===== src/rtl/shift_add_multiplier_pkg.sv =====
// Shared arithmetic types for the shift-and-add multiplier: FSM state
// encoding, the {carry, upper, lower} product register and a width check.
package shift_add_multiplier_pkg;

  // The product register is sized for the widest supported operand. A given
  // instance only uses the low DATA_WIDTH bits of each half.
  localparam int unsigned MUL_MAX_WIDTH = 64;

  typedef enum logic [1:0] {
    IDLE     = 2'd0,
    MULTIPLY = 2'd1,
    FINISH   = 2'd2
  } mul_fsm_state_t;

  typedef struct packed {
    logic                     carry;
    logic [MUL_MAX_WIDTH-1:0] upper;
    logic [MUL_MAX_WIDTH-1:0] lower;
  } mul_prod_reg_t;

  function automatic bit mul_width_ok(input int unsigned w);
    return (w >= 4) && (w <= MUL_MAX_WIDTH) && ((w & (w - 1)) == 0);
  endfunction

endpackage


===== src/rtl/shift_add_multiplier.sv =====
// Sequential shift-and-add unsigned multiplier, one partial product per cycle.
// Optional feature: define MUL_ZERO_BYPASS_EN to short-circuit zero operands.
module shift_add_multiplier
  import shift_add_multiplier_pkg::*;
#(
  parameter int unsigned DATA_WIDTH = 16
) (
  input  logic                    clk_i,
  input  logic                    rst_n_i,
  input  logic                    clk_en_i,
  input  logic [DATA_WIDTH-1:0]   multiplicand_i,
  input  logic [DATA_WIDTH-1:0]   multiplier_i,
  input  logic                    data_valid_i,
  output logic [2*DATA_WIDTH-1:0] product_o,
  output logic                    data_valid_o,
  output logic                    idle_o
);

  localparam int unsigned CNT_W = $clog2(DATA_WIDTH);
  localparam logic [CNT_W-1:0] LAST_ITER = CNT_W'(DATA_WIDTH - 1);

  if (!mul_width_ok(DATA_WIDTH)) begin : g_width_check
    $error("shift_add_multiplier: DATA_WIDTH must be a power of 2 in [4, %0d]",
           MUL_MAX_WIDTH);
  end

  mul_fsm_state_t        state_q, state_d;
  mul_prod_reg_t         prod_q, prod_d;
  logic [DATA_WIDTH-1:0] a_q, a_d;
  logic [CNT_W-1:0]      cnt_q, cnt_d;
  logic                  valid_q, valid_d;
  logic                  idle_q, idle_d;
  logic [DATA_WIDTH:0]   sum;

`ifdef MUL_ZERO_BYPASS_EN
  logic operand_zero;
  assign operand_zero = (multiplicand_i == '0) || (multiplier_i == '0);
`endif

  // NOTE: every variable gets a default before the case so no path leaves it
  // unassigned; a missing default here would infer a latch.
  always_comb begin
    state_d = state_q;
    prod_d  = prod_q;
    a_d     = a_q;
    cnt_d   = cnt_q;
    valid_d = 1'b0;
    idle_d  = idle_q;
    sum     = {prod_q.carry, prod_q.upper[DATA_WIDTH-1:0]};

    case (state_q)
      IDLE: begin
        if (data_valid_i) begin
          a_d                          = multiplicand_i;
          prod_d                       = '0;
          prod_d.lower[DATA_WIDTH-1:0] = multiplier_i;
          cnt_d                        = '0;
          idle_d                       = 1'b0;
          state_d                      = MULTIPLY;
`ifdef MUL_ZERO_BYPASS_EN
          if (operand_zero) begin
            prod_d  = '0;
            state_d = FINISH;
          end
`endif
        end
      end

      MULTIPLY: begin
        // Add A into the upper half when the current multiplier bit is set,
        // then shift the whole {carry, upper, lower} register right by one.
        if (prod_q.lower[0]) begin
          sum = {1'b0, prod_q.upper[DATA_WIDTH-1:0]} + {1'b0, a_q};
        end
        prod_d.carry                 = 1'b0;
        prod_d.upper[DATA_WIDTH-1:0] = sum[DATA_WIDTH:1];
        prod_d.lower[DATA_WIDTH-1:0] = {sum[0], prod_q.lower[DATA_WIDTH-1:1]};
        cnt_d                        = cnt_q + CNT_W'(1);
        if (cnt_q == LAST_ITER) begin
          state_d = FINISH;
        end
      end

      FINISH: begin
        state_d = IDLE;
        valid_d = 1'b1;
        idle_d  = 1'b1;
      end

      default: begin
        state_d = IDLE;
      end
    endcase
  end

  // NOTE: sequential state uses non-blocking assignments so every register
  // samples the pre-edge values, independent of statement order.
  always_ff @(posedge clk_i or negedge rst_n_i) begin
    if (!rst_n_i) begin
      state_q <= IDLE;
      prod_q  <= '0;
      a_q     <= '0;
      cnt_q   <= '0;
      valid_q <= 1'b0;
      idle_q  <= 1'b1;
    end else if (clk_en_i) begin
      state_q <= state_d;
      prod_q  <= prod_d;
      a_q     <= a_d;
      cnt_q   <= cnt_d;
      valid_q <= valid_d;
      idle_q  <= idle_d;
    end
  end

  assign product_o    = {prod_q.upper[DATA_WIDTH-1:0], prod_q.lower[DATA_WIDTH-1:0]};
  assign data_valid_o = valid_q;
  assign idle_o       = idle_q;

endmodule

===== config.mk =====
export PLATFORM = asap7
export DESIGN_NAME = shift_add_multiplier
export DESIGN_NICKNAME = d
export VERILOG_FILES = /design/src/rtl/shift_add_multiplier_pkg.sv /design/src/rtl/shift_add_multiplier.sv
export SDC_FILE = /design/constraint.sdc
export NUM_CORES = 1
export LEC_CHECK = 0
export BUFFER_PORTS_ARGS = -buffer_cell BUFx4_ASAP7_75t_R
export CORE_ASPECT_RATIO = 1.25
export CORE_UTILIZATION = 38
export CORNER = TC
export DETAILED_ROUTE_END_ITERATION = 16
export PLACE_DENSITY = 0.57
export SYNTH_ARGS = -nofsm -noshare
export SYNTH_HDL_FRONTEND = slang
export SYNTH_SLANG_ARGS = --single-unit
export TNS_END_PERCENT = 1

===== constraint.sdc =====
# times in ps, capacitances in fF
create_clock -name clk_i -period 589 [get_ports clk_i]
set_input_delay 29.45 -clock clk_i [delete_from_list [all_inputs] [get_ports clk_i]]
set_output_delay 29.45 -clock clk_i [all_outputs]
set_load 0.5 [all_outputs]

# Word level (Yosys, flattened, before mapping)
# Index checks and enable logic that the tools add are counted.
[word_totals]
reg_bits = 57
input_bits = 36
output_inout_bits = 34
wordCells = 35
[op_classes]
n_addsub = 2
eq_ne = 5
n_mux = 13
n_reduce_logical = 7
[op_table]
columns = ["cell", "n"]
rows = [
  ["$mux W129", 1],
  ["$pmux W16 S2", 2],
  ["$add A16 B16 Y17", 1],
  ["$mux W17", 1],
  ["$reduce_and A3 Y1", 4],
  ["$pmux W4 S2", 1],
  ["$add A4 B1 Y4 const B", 1],
  ["$eq A4 B4 Y1 const B", 1],
  ["$mux W2", 2],
  ["$mux W4", 1],
  ["$ne A2 B2 Y1 const B", 2],
  ["$pmux W1 S2", 2],
  ["$pmux W2 S2", 1],
  ["$reduce_bool A2 Y1", 2],
  ["$eq A2 B1 Y1 const B", 1],
  ["$eq A2 B2 Y1 const B", 1],
  ["$logic_not A2 Y1", 1],
  ["$mux W1", 2],
]

# Depth between registers and ports, before layout
# Gate-level depths: netlist of run 1.
[logic_depth]
word_depth = 3
depth_mapped = 9
mapped_depth_nobuf = 9

# Least setup slack after synthesis of run 1
# No wires, ideal clock.
[synth_timing]
path_kind = "register to register"
startpoint = "register prod_q, in the netlist product_o[16]"
endpoint = "register prod_q, in the netlist product_o[23]"
setup_ps = 8.7
t_arrival_ps = 325.7
required_time_ps = 580.3
path_slack_ps = 254.6
path_stages_with_launch = 10
n_path_buf = 0
period_less_slack_ps = 334.4
path_cell_list = "DFFASRHQNx1 NOR2x1 FAx1 MAJx2 MAJx2 OA21x2 OA21x2 XNOR2x2 OR3x1 AO32x1"
[synth_via]
elab_chain_cells = 3
[synth_lines]
columns = ["item", "line_no", "source"]
rows = [
  ["start: declaration", "shift_add_multiplier.sv:28", "mul_prod_reg_t prod_q, prod_d;"],
  ["start signal: assignment", "shift_add_multiplier.sv:108", "prod_q <= prod_d;"],
  ["$add A16 B16 Y17", "shift_add_multiplier.sv:73", "sum = {1'b0, prod_q.upper[DATA_WIDTH-1:0]} + {1'b0, a_q};"],
  ["$mux W17", "shift_add_multiplier.sv:72", "if (prod_q.lower[0]) begin"],
  ["$pmux W16 S2", "shift_add_multiplier.sv:51", "case (state_q)"],
]
# No other way between the ends.
# A chain may end at the register's enable or synchronous reset.

# Worst setup path after layout of run 1
[layout_timing]
startpoint = "register state_q[1]"
endpoint = "register prod_q, in the netlist product_o[26]"
[layout_via]
elab_chain_cells = 3
elab_cells_between_ends = 6
cone_classes = "2 x eq/ne; 1 x mux; 3 x reduce/logical"
[layout_lines]
columns = ["item", "line_no", "source"]
rows = [
  ["start: declaration", "shift_add_multiplier.sv:27", "mul_fsm_state_t state_q, state_d;"],
  ["start signal: assignment", "shift_add_multiplier.sv:107", "state_q <= state_d;"],
  ["$eq A2 B1 Y1 or $logic_not A2 Y1 (tied branches)", "shift_add_multiplier.sv:51", ""],
  ["$reduce_bool A2 Y1 (no line) or $ne A2 B2 Y1 (tied branches)", "--", ""],
  ["$reduce_and A3 Y1 (no line)", "--", ""],
]
# Several ways; a longest one is shown, not always the timed one.

==> metrics, run 1 <==
result of the run complete, no violations; Die H 15.7 um; Starting Density 38.6%; Max clock buf depth 2; initial detailed-routing violation count 41; relative max-transition margin 20.8%; post-route clock period utilization 61.6%; Hold WC Path Type input pin to asynchronous set/reset pin; root buffer selected by CTS BUFx4; Max Clock Skew 4.47 ps; Area growth syn-to-layout 21.0%; half-perimeter wire length of the detailed placement result 893 um; multi-input combinational cell area 31.0 um2; # clock sinks 56; number of vias per cell 6.53; Unique masters post-synth 38; Post-synth top cells 56 x DFFASRHQNx1, 45 x INVx1, 35 x NAND2x1; Max H-tree Level 2; Critical Path, Cell by Cell NAND2x1 > AO21x1 > BUFx3 > AO32x1 > OR3x2; vias 4112; die width 12.9 um; port buffer count 69; hold slack final 1.79 ps; worst reg2reg path depth 5; largest vdd supply drop 0.00418 V; cell family with most CP delay compound AO/OA/AOI/OAI gates; final core occ 46.6%; TritonCTS clock tree built; quantity of hold-fixing buffers added after cts 13; Die Footprint 203 um2; summed instance area of the synthesized netlist 56.8 um2; share of synthesized flip-flops with an asynchronous set or reset 100%; routed wire length 1.21 mm; buffers inserted during post-CTS setup optimization 0; element type at the critical path start flop; required arrival time at the worst endpoint 636 ps; sequential-to-total area share from yosys stat 37.4%; wire length of the first global-routing pass 1.97 mm; CTS Buf Count 5; leading area contributor after synthesis DFFASRHQNx1; area of the core region 147 um2; Remaining Overflow, GRT 0; count of inserted antenna diode cells 0; final count of pins violating max slew 0; FF-to-FF setup slack 226 ps; main flop type after synthesis DFFASRHQNx1; GRT Util Overall 7.45%; setup-violating endpoint count in the final report 0; type of element capturing the critical path flop; DRT Pass-1 Iters 4; gate count of the mapped netlist 414; maximum number of pins on one net before global-route repair 57; minimum period implied by the final worst setup slack 363 ps; number of nets with antenna violations after routing 0; site row count 50; top cells by area in the synthesized netlist DFFASRHQNx1 37%, NAND2x1 5.4%, OA211x2 4.7%; buffer and inverter count on the worst path 1; area fraction of the dominant cell type after synthesis 37.4%; static power due to leakage 47.2 nW; GPL Wtd Cong 0.538; worst skew pair latency 61 ps; cell with the most instances after synthesis DFFASRHQNx1; proportion of layout cells with a drive suffix above 1 34.9%; final hold violations 0; number of global-route vias before repair 4025; routed wirelength normalized by instance count 1.91 um; # nets final 566; register area 21.2 um2; io pins 70; unrepaired setup endpoints after global routing no; end of the worst register-to-register path product_o[26]; start of the worst register-to-register path state_q[1]; power density over the cells 12300 mW/mm2; transition time at the pin with the least slew margin 253 ps; Worst Path Arrival 410 ps; critical path class flop to flop; Ys Warns 1; mean cell area of the mapped netlist 0.137 um2; DRC violation count after routing 0; peak clock frequency supported by timing 2760 MHz; max incr delay on CP 109 ps; setup total negative slack 0 ps; total of fill cells in the finished design 808; Slowest-stage cell, CP DFFASRHQNx1; clock slew seen by the registers of the worst setup and hold paths 32 ps; maximum fanout along the worst path 19; Seq cells post-synth 56; Post-CTS Resized 0; reported max-cap violation count 0
metrics by stage:
stage	instances	power [mW]	worst slack, ps	cell area (um2)
after floorplan	469	0.696	255	59.2
after global placement	609	0.778	237	66.8
after detailed placement	609	0.782	233	66.8
after CTS	630	0.847	228	68.7
after global routing	630	0.880	210	68.7
final	630	0.843	226	68.7
area by class of cell:
cell class	instances	area share, %
clock inverters	1	0.106
multi-input cells	281	45.2
flip-flops and latches	56	30.9
inverters	45	2.87
well taps	100	4.25
tie cells	56	3.57
repair buffers	84	11.9
clock buffers	7	1.25
cell usage in the layout, fill, tap and decap left out, types with 12 or more instances in the layout:
cell          n
OA211x2      23
AO21x1       22
OR3x1        25
DFFASRHQNx1  56
NAND2x1      35
XOR2x2       12
TIEHIx1      56
MAJx2        13
OAI21x1      17
BUFx4        74
AOI21x1      22
INVx1        45
BUFx2        13
NOR2x1       21
AO32x1       13
worst max path at each step:
stage | cells past startpoint | endpoint | start
2_1_floorplan | 9 | product_o[23] | product_o[16]
5_1_grt | 5 | product_o[28] | state_q[1]
3_3_place_gp | 5 | product_o[26] | state_q[1]
6_report | 5 | product_o[26] | state_q[1]
4_1_cts | 5 | product_o[26] | state_q[1]
3_5_place_dp | 5 | product_o[28] | state_q[1]
power by group:
part / leakage [nW] / total, mW / switching, mW / internal, mW
Combinational: 36.3 / 0.499 / 0.230 / 0.268
Sequential: 9.72 / 0.279 / 0.0912 / 0.187
Clock: 1.15 / 0.0655 / 0.0379 / 0.0276
Total: 47.2 / 0.843 / 0.359 / 0.483
state kept, by name (all words and copies together) (netlist names):
register and count:
cnt_q 4, state_q 2, a_q 16, product_o 32
data_valid_o 1, idle_o 1
routing by layer:
metal / GRT usage (%) / vias up / routed length [um]
M4: 2.43 / 35 / 79
M6: 0 / 0 / 0
M1: - / 1580 / -
M3: 16.0 / 169 / 628
M7: 0 / - / 0
M5: 1.71 / 0 / 36
M2: 16.0 / 2328 / 460
logic make-up (layout without fill, tap and decap cells):
| family | after synthesis | count (layout) | share of synthesized area (%) |
|---|---|---|---|
| simple gates | 127 | 127 | 20.9 |
| compound gates | 116 | 116 | 23.5 |
| buf+inv | 76 | 137 | 7.91 |
| flops | 56 | 56 | 37.4 |
| xor+xnor | 24 | 24 | 6.88 |
| fa+ha+maj | 14 | 14 | 3.36 |
| other cells | 1 | 56 | 0.0770 |
Note: power is estimated with default switching activity, not from simulation.
==> inputs of run 2 (changes only) <==
--- a/config.mk
+++ b/config.mk
@@ -10,7 +10,7 @@
 export CORE_UTILIZATION = 38
 export CORNER = TC
 export DETAILED_ROUTE_END_ITERATION = 16
-export PLACE_DENSITY = 0.57
+export PLACE_DENSITY = 0.59
 export SYNTH_ARGS = -nofsm -noshare
 export SYNTH_HDL_FRONTEND = slang
 export SYNTH_SLANG_ARGS = --single-unit
==> constraint.sdc (replaced) <==
# times in ps, capacitances in fF
create_clock -name clk_i -period 300 [get_ports clk_i]
set_input_delay 15 -clock clk_i [delete_from_list [all_inputs] [get_ports clk_i]]
set_output_delay 15 -clock clk_i [all_outputs]
set_load 0.5 [all_outputs]
==> run 2 against run 1 <==
Final cell count grew 14%. The run now ends with setup timing unresolved. Register-to-register slack got worse by 260 ps. Design area up 11%. Critical endpoint is now product_o[20].
==> metrics, run 2 (same netlist as run 1, synthesis figures left out) <==
result of the run complete, but fails checks; violations in the final reports setup timing; number of nets with antenna violations after routing 0 (unchanged); PnR worst setup slack -32.4 ps (-259 ps); post-route cell area 76.2 um2 (+11%); critical hold path startpoint multiplier_i[15]; Max H-tree Level 2 (unchanged); final hold violations 0 (unchanged); TritonCTS clock tree built; Max clock buf depth 2 (unchanged); routed wirelength normalized by instance count 1.84 um (-3.8%); io pins 70 (unchanged); clock slew seen by the registers of the worst setup and hold paths 33 ps (about the same); Remaining Overflow, GRT 0 (unchanged); worst skew pair latency 62 ps (about the same); peak clock frequency supported by timing 3010 MHz (+9.1%); worst reg2reg path depth 8 (+3); max reg flops 32 (unchanged); reported max-cap violation count 0 (unchanged); Slowest-stage cell, CP DFFASRHQNx1; # clock sinks 56 (unchanged); relative max-transition margin 44.8% (+24 points); Max Clock Skew 4.76 ps (+0.291 ps); endpoint with the worst hold slack product_o[15]; transition time at the pin with the least slew margin 177 ps (-76.7 ps); cell family with most CP delay simple AND/OR/NAND/NOR gates; Worst Path Arrival 378 ps (-32 ps); element type at the critical path start flop; most common cell after layout, fill and taps aside BUFx4; number of vias per cell 6.32 (-3.2%); Die H 15.7 um (unchanged); DRT Pass-1 Iters 4 (unchanged); port buffer count 69 (unchanged); wire length of the first global-routing pass 2.18 mm (+11%); Hold WC Path Type input pin to flop; required arrival time at the worst endpoint 345 ps (-291 ps); max incr delay on CP 72 ps (-37 ps); total placed instance area 71.1 um2 (+6.4%); minimum period implied by the final worst setup slack 332 ps (-30.2 ps); GRT Util Overall 8.30% (+0.85 points); maximum number of pins on one net before global-route repair 40 (-30%); number of global-route vias before repair 4535 (+13%); power density over the cells 23700 mW/mm2 (+93%); static power due to leakage 56.6 nW (+20%); half-perimeter wire length of the detailed placement result 980 um (+9.7%); cell occurring most often along the worst timing path XNOR2x2; area of the core region 147 um2 (unchanged); GPL Wtd Cong 0.517 (-3.9%); commonest cells after routing, fill and taps aside 74 x BUFx4, 56 x DFFASRHQNx1, 56 x TIEHIx1; end of the worst register-to-register path product_o[20]; initial detailed-routing violation count 67 (+63%); routed wire length 1.33 mm (+10%); Die Footprint 203 um2 (unchanged); # nets final 657 (+16%); Worst Hold Path Cells 3; total of fill cells in the finished design 815 (+0.87%); Critical Path, Cell by Cell BUFx3 > OA222x2 > OR5x2 > NAND2x1 > XNOR2x2 > AND2x2 > XNOR2x2 > AO32x2; critical path class flop to flop; largest vdd supply drop 0.00854 V (+100%); setup-violating endpoint count in the final report 12 (+12); site row count 50 (unchanged); start of the worst register-to-register path product_o[16]; Area growth syn-to-layout 34.2%; CTS Buf Count 5 (unchanged); vias 4557 (+11%); setup total negative slack -250 ps (-250 ps); count of inserted antenna diode cells 0 (unchanged); unrepaired setup endpoints after global routing yes; final count of pins violating max slew 0 (unchanged); FF-to-FF setup slack -32 ps (-259 ps); die width 12.9 um (unchanged); maximum fanout along the worst path 3 (-16); type of element capturing the critical path flop; buffer and inverter count on the worst path 1 (unchanged); hold slack final 4.63 ps (+2.85 ps); post-route clock period utilization 111% (+49 points); proportion of layout cells with a drive suffix above 1 44.9% (+10 points); root buffer selected by CTS BUFx4; Starting Density 38.6% (unchanged); DRC violation count after routing 0 (unchanged)
-- run 2: cell types whose count changed in the layout (fill, tap and decap cells not counted), sizes merged --
cell	delta
INV	+2
BUF	+89
-- run 2: timing repair --
item,4_1_cts,5_1_grt
resized for setup,2,1
setup buffers,8,0
endpoints found under the hold margin,76,0
hold buffers,49,0
endpoints found under the setup margin,12,13
pin swaps,17,9
-- run 2: report_power, final --
part / internal, mW / switching (mW) / leakage [nW]
clock: 0.0364 / 0.0784 / 0.929
combinational: 0.653 / 0.561 / 45.9
sequential: 0.367 / 0.110 / 9.72
-- run 2: stage by stage --
| step | total power [mW] | instances | utilization, % | setup slack, ps |
|---|---|---|---|---|
| after global routing | 1.88 | 721 | 51.8 | -38.6 |
| after global placement | 1.65 | 656 | 48.3 | -29.6 |
| after floorplan | 1.37 | 469 | - | -34.4 |
| final | 1.81 | 721 | 51.8 | -32.4 |
| after detailed placement | 1.66 | 656 | 48.3 | -35.1 |
| after CTS | 1.81 | 721 | 51.7 | -31.6 |
-- run 2: final cells by class --
cell class	instances	area (um2)	share of cell area, %
Clock buffer	5	0.510	0.669
Sequential cell	56	21.2	27.8
Inverter	45	2.00	2.62
Timing Repair Buffer	175	15.8	20.7
Tap cell	100	2.92	3.82
Tie cell	56	2.45	3.21
Clock inverter	3	0.277	0.363
Multi-Input combinational cell	281	31.1	40.8
-- run 2: tightest hold or removal path, stage by stage --
cell and delay, ps:
BUFx4 22, OA211x2 30, AO21x1 18
-- run 2: how the worst max path moves through the flow --
| stage | startpoint | end | slack (ps) | cells after the start |
|---|---|---|---|---|
| 4_1_cts | product_o[17] | product_o[25] | -32 | 9 |
| 3_3_place_gp | a_q[2] | product_o[20] | -30 | 7 |
| 5_1_grt | product_o[16] | product_o[20] | -39 | 8 |
| 6_report | product_o[16] | product_o[20] | -32 | 8 |
| 2_1_floorplan | product_o[16] | product_o[23] | -34 | 9 |
| 3_5_place_dp | product_o[17] | product_o[25] | -35 | 9 |
-- run 2: metal layers --
layer	share of wire, %	up-vias	GRT usage [%]	routed length, um
M1	-	1761	-	-
M4	6.7	35	2.17	89
M5	2.3	0	1.75	31
M2	36	2572	17.5	484
M3	54	189	18.6	721
M7	0	-	0	0
M6	0	0	0	0
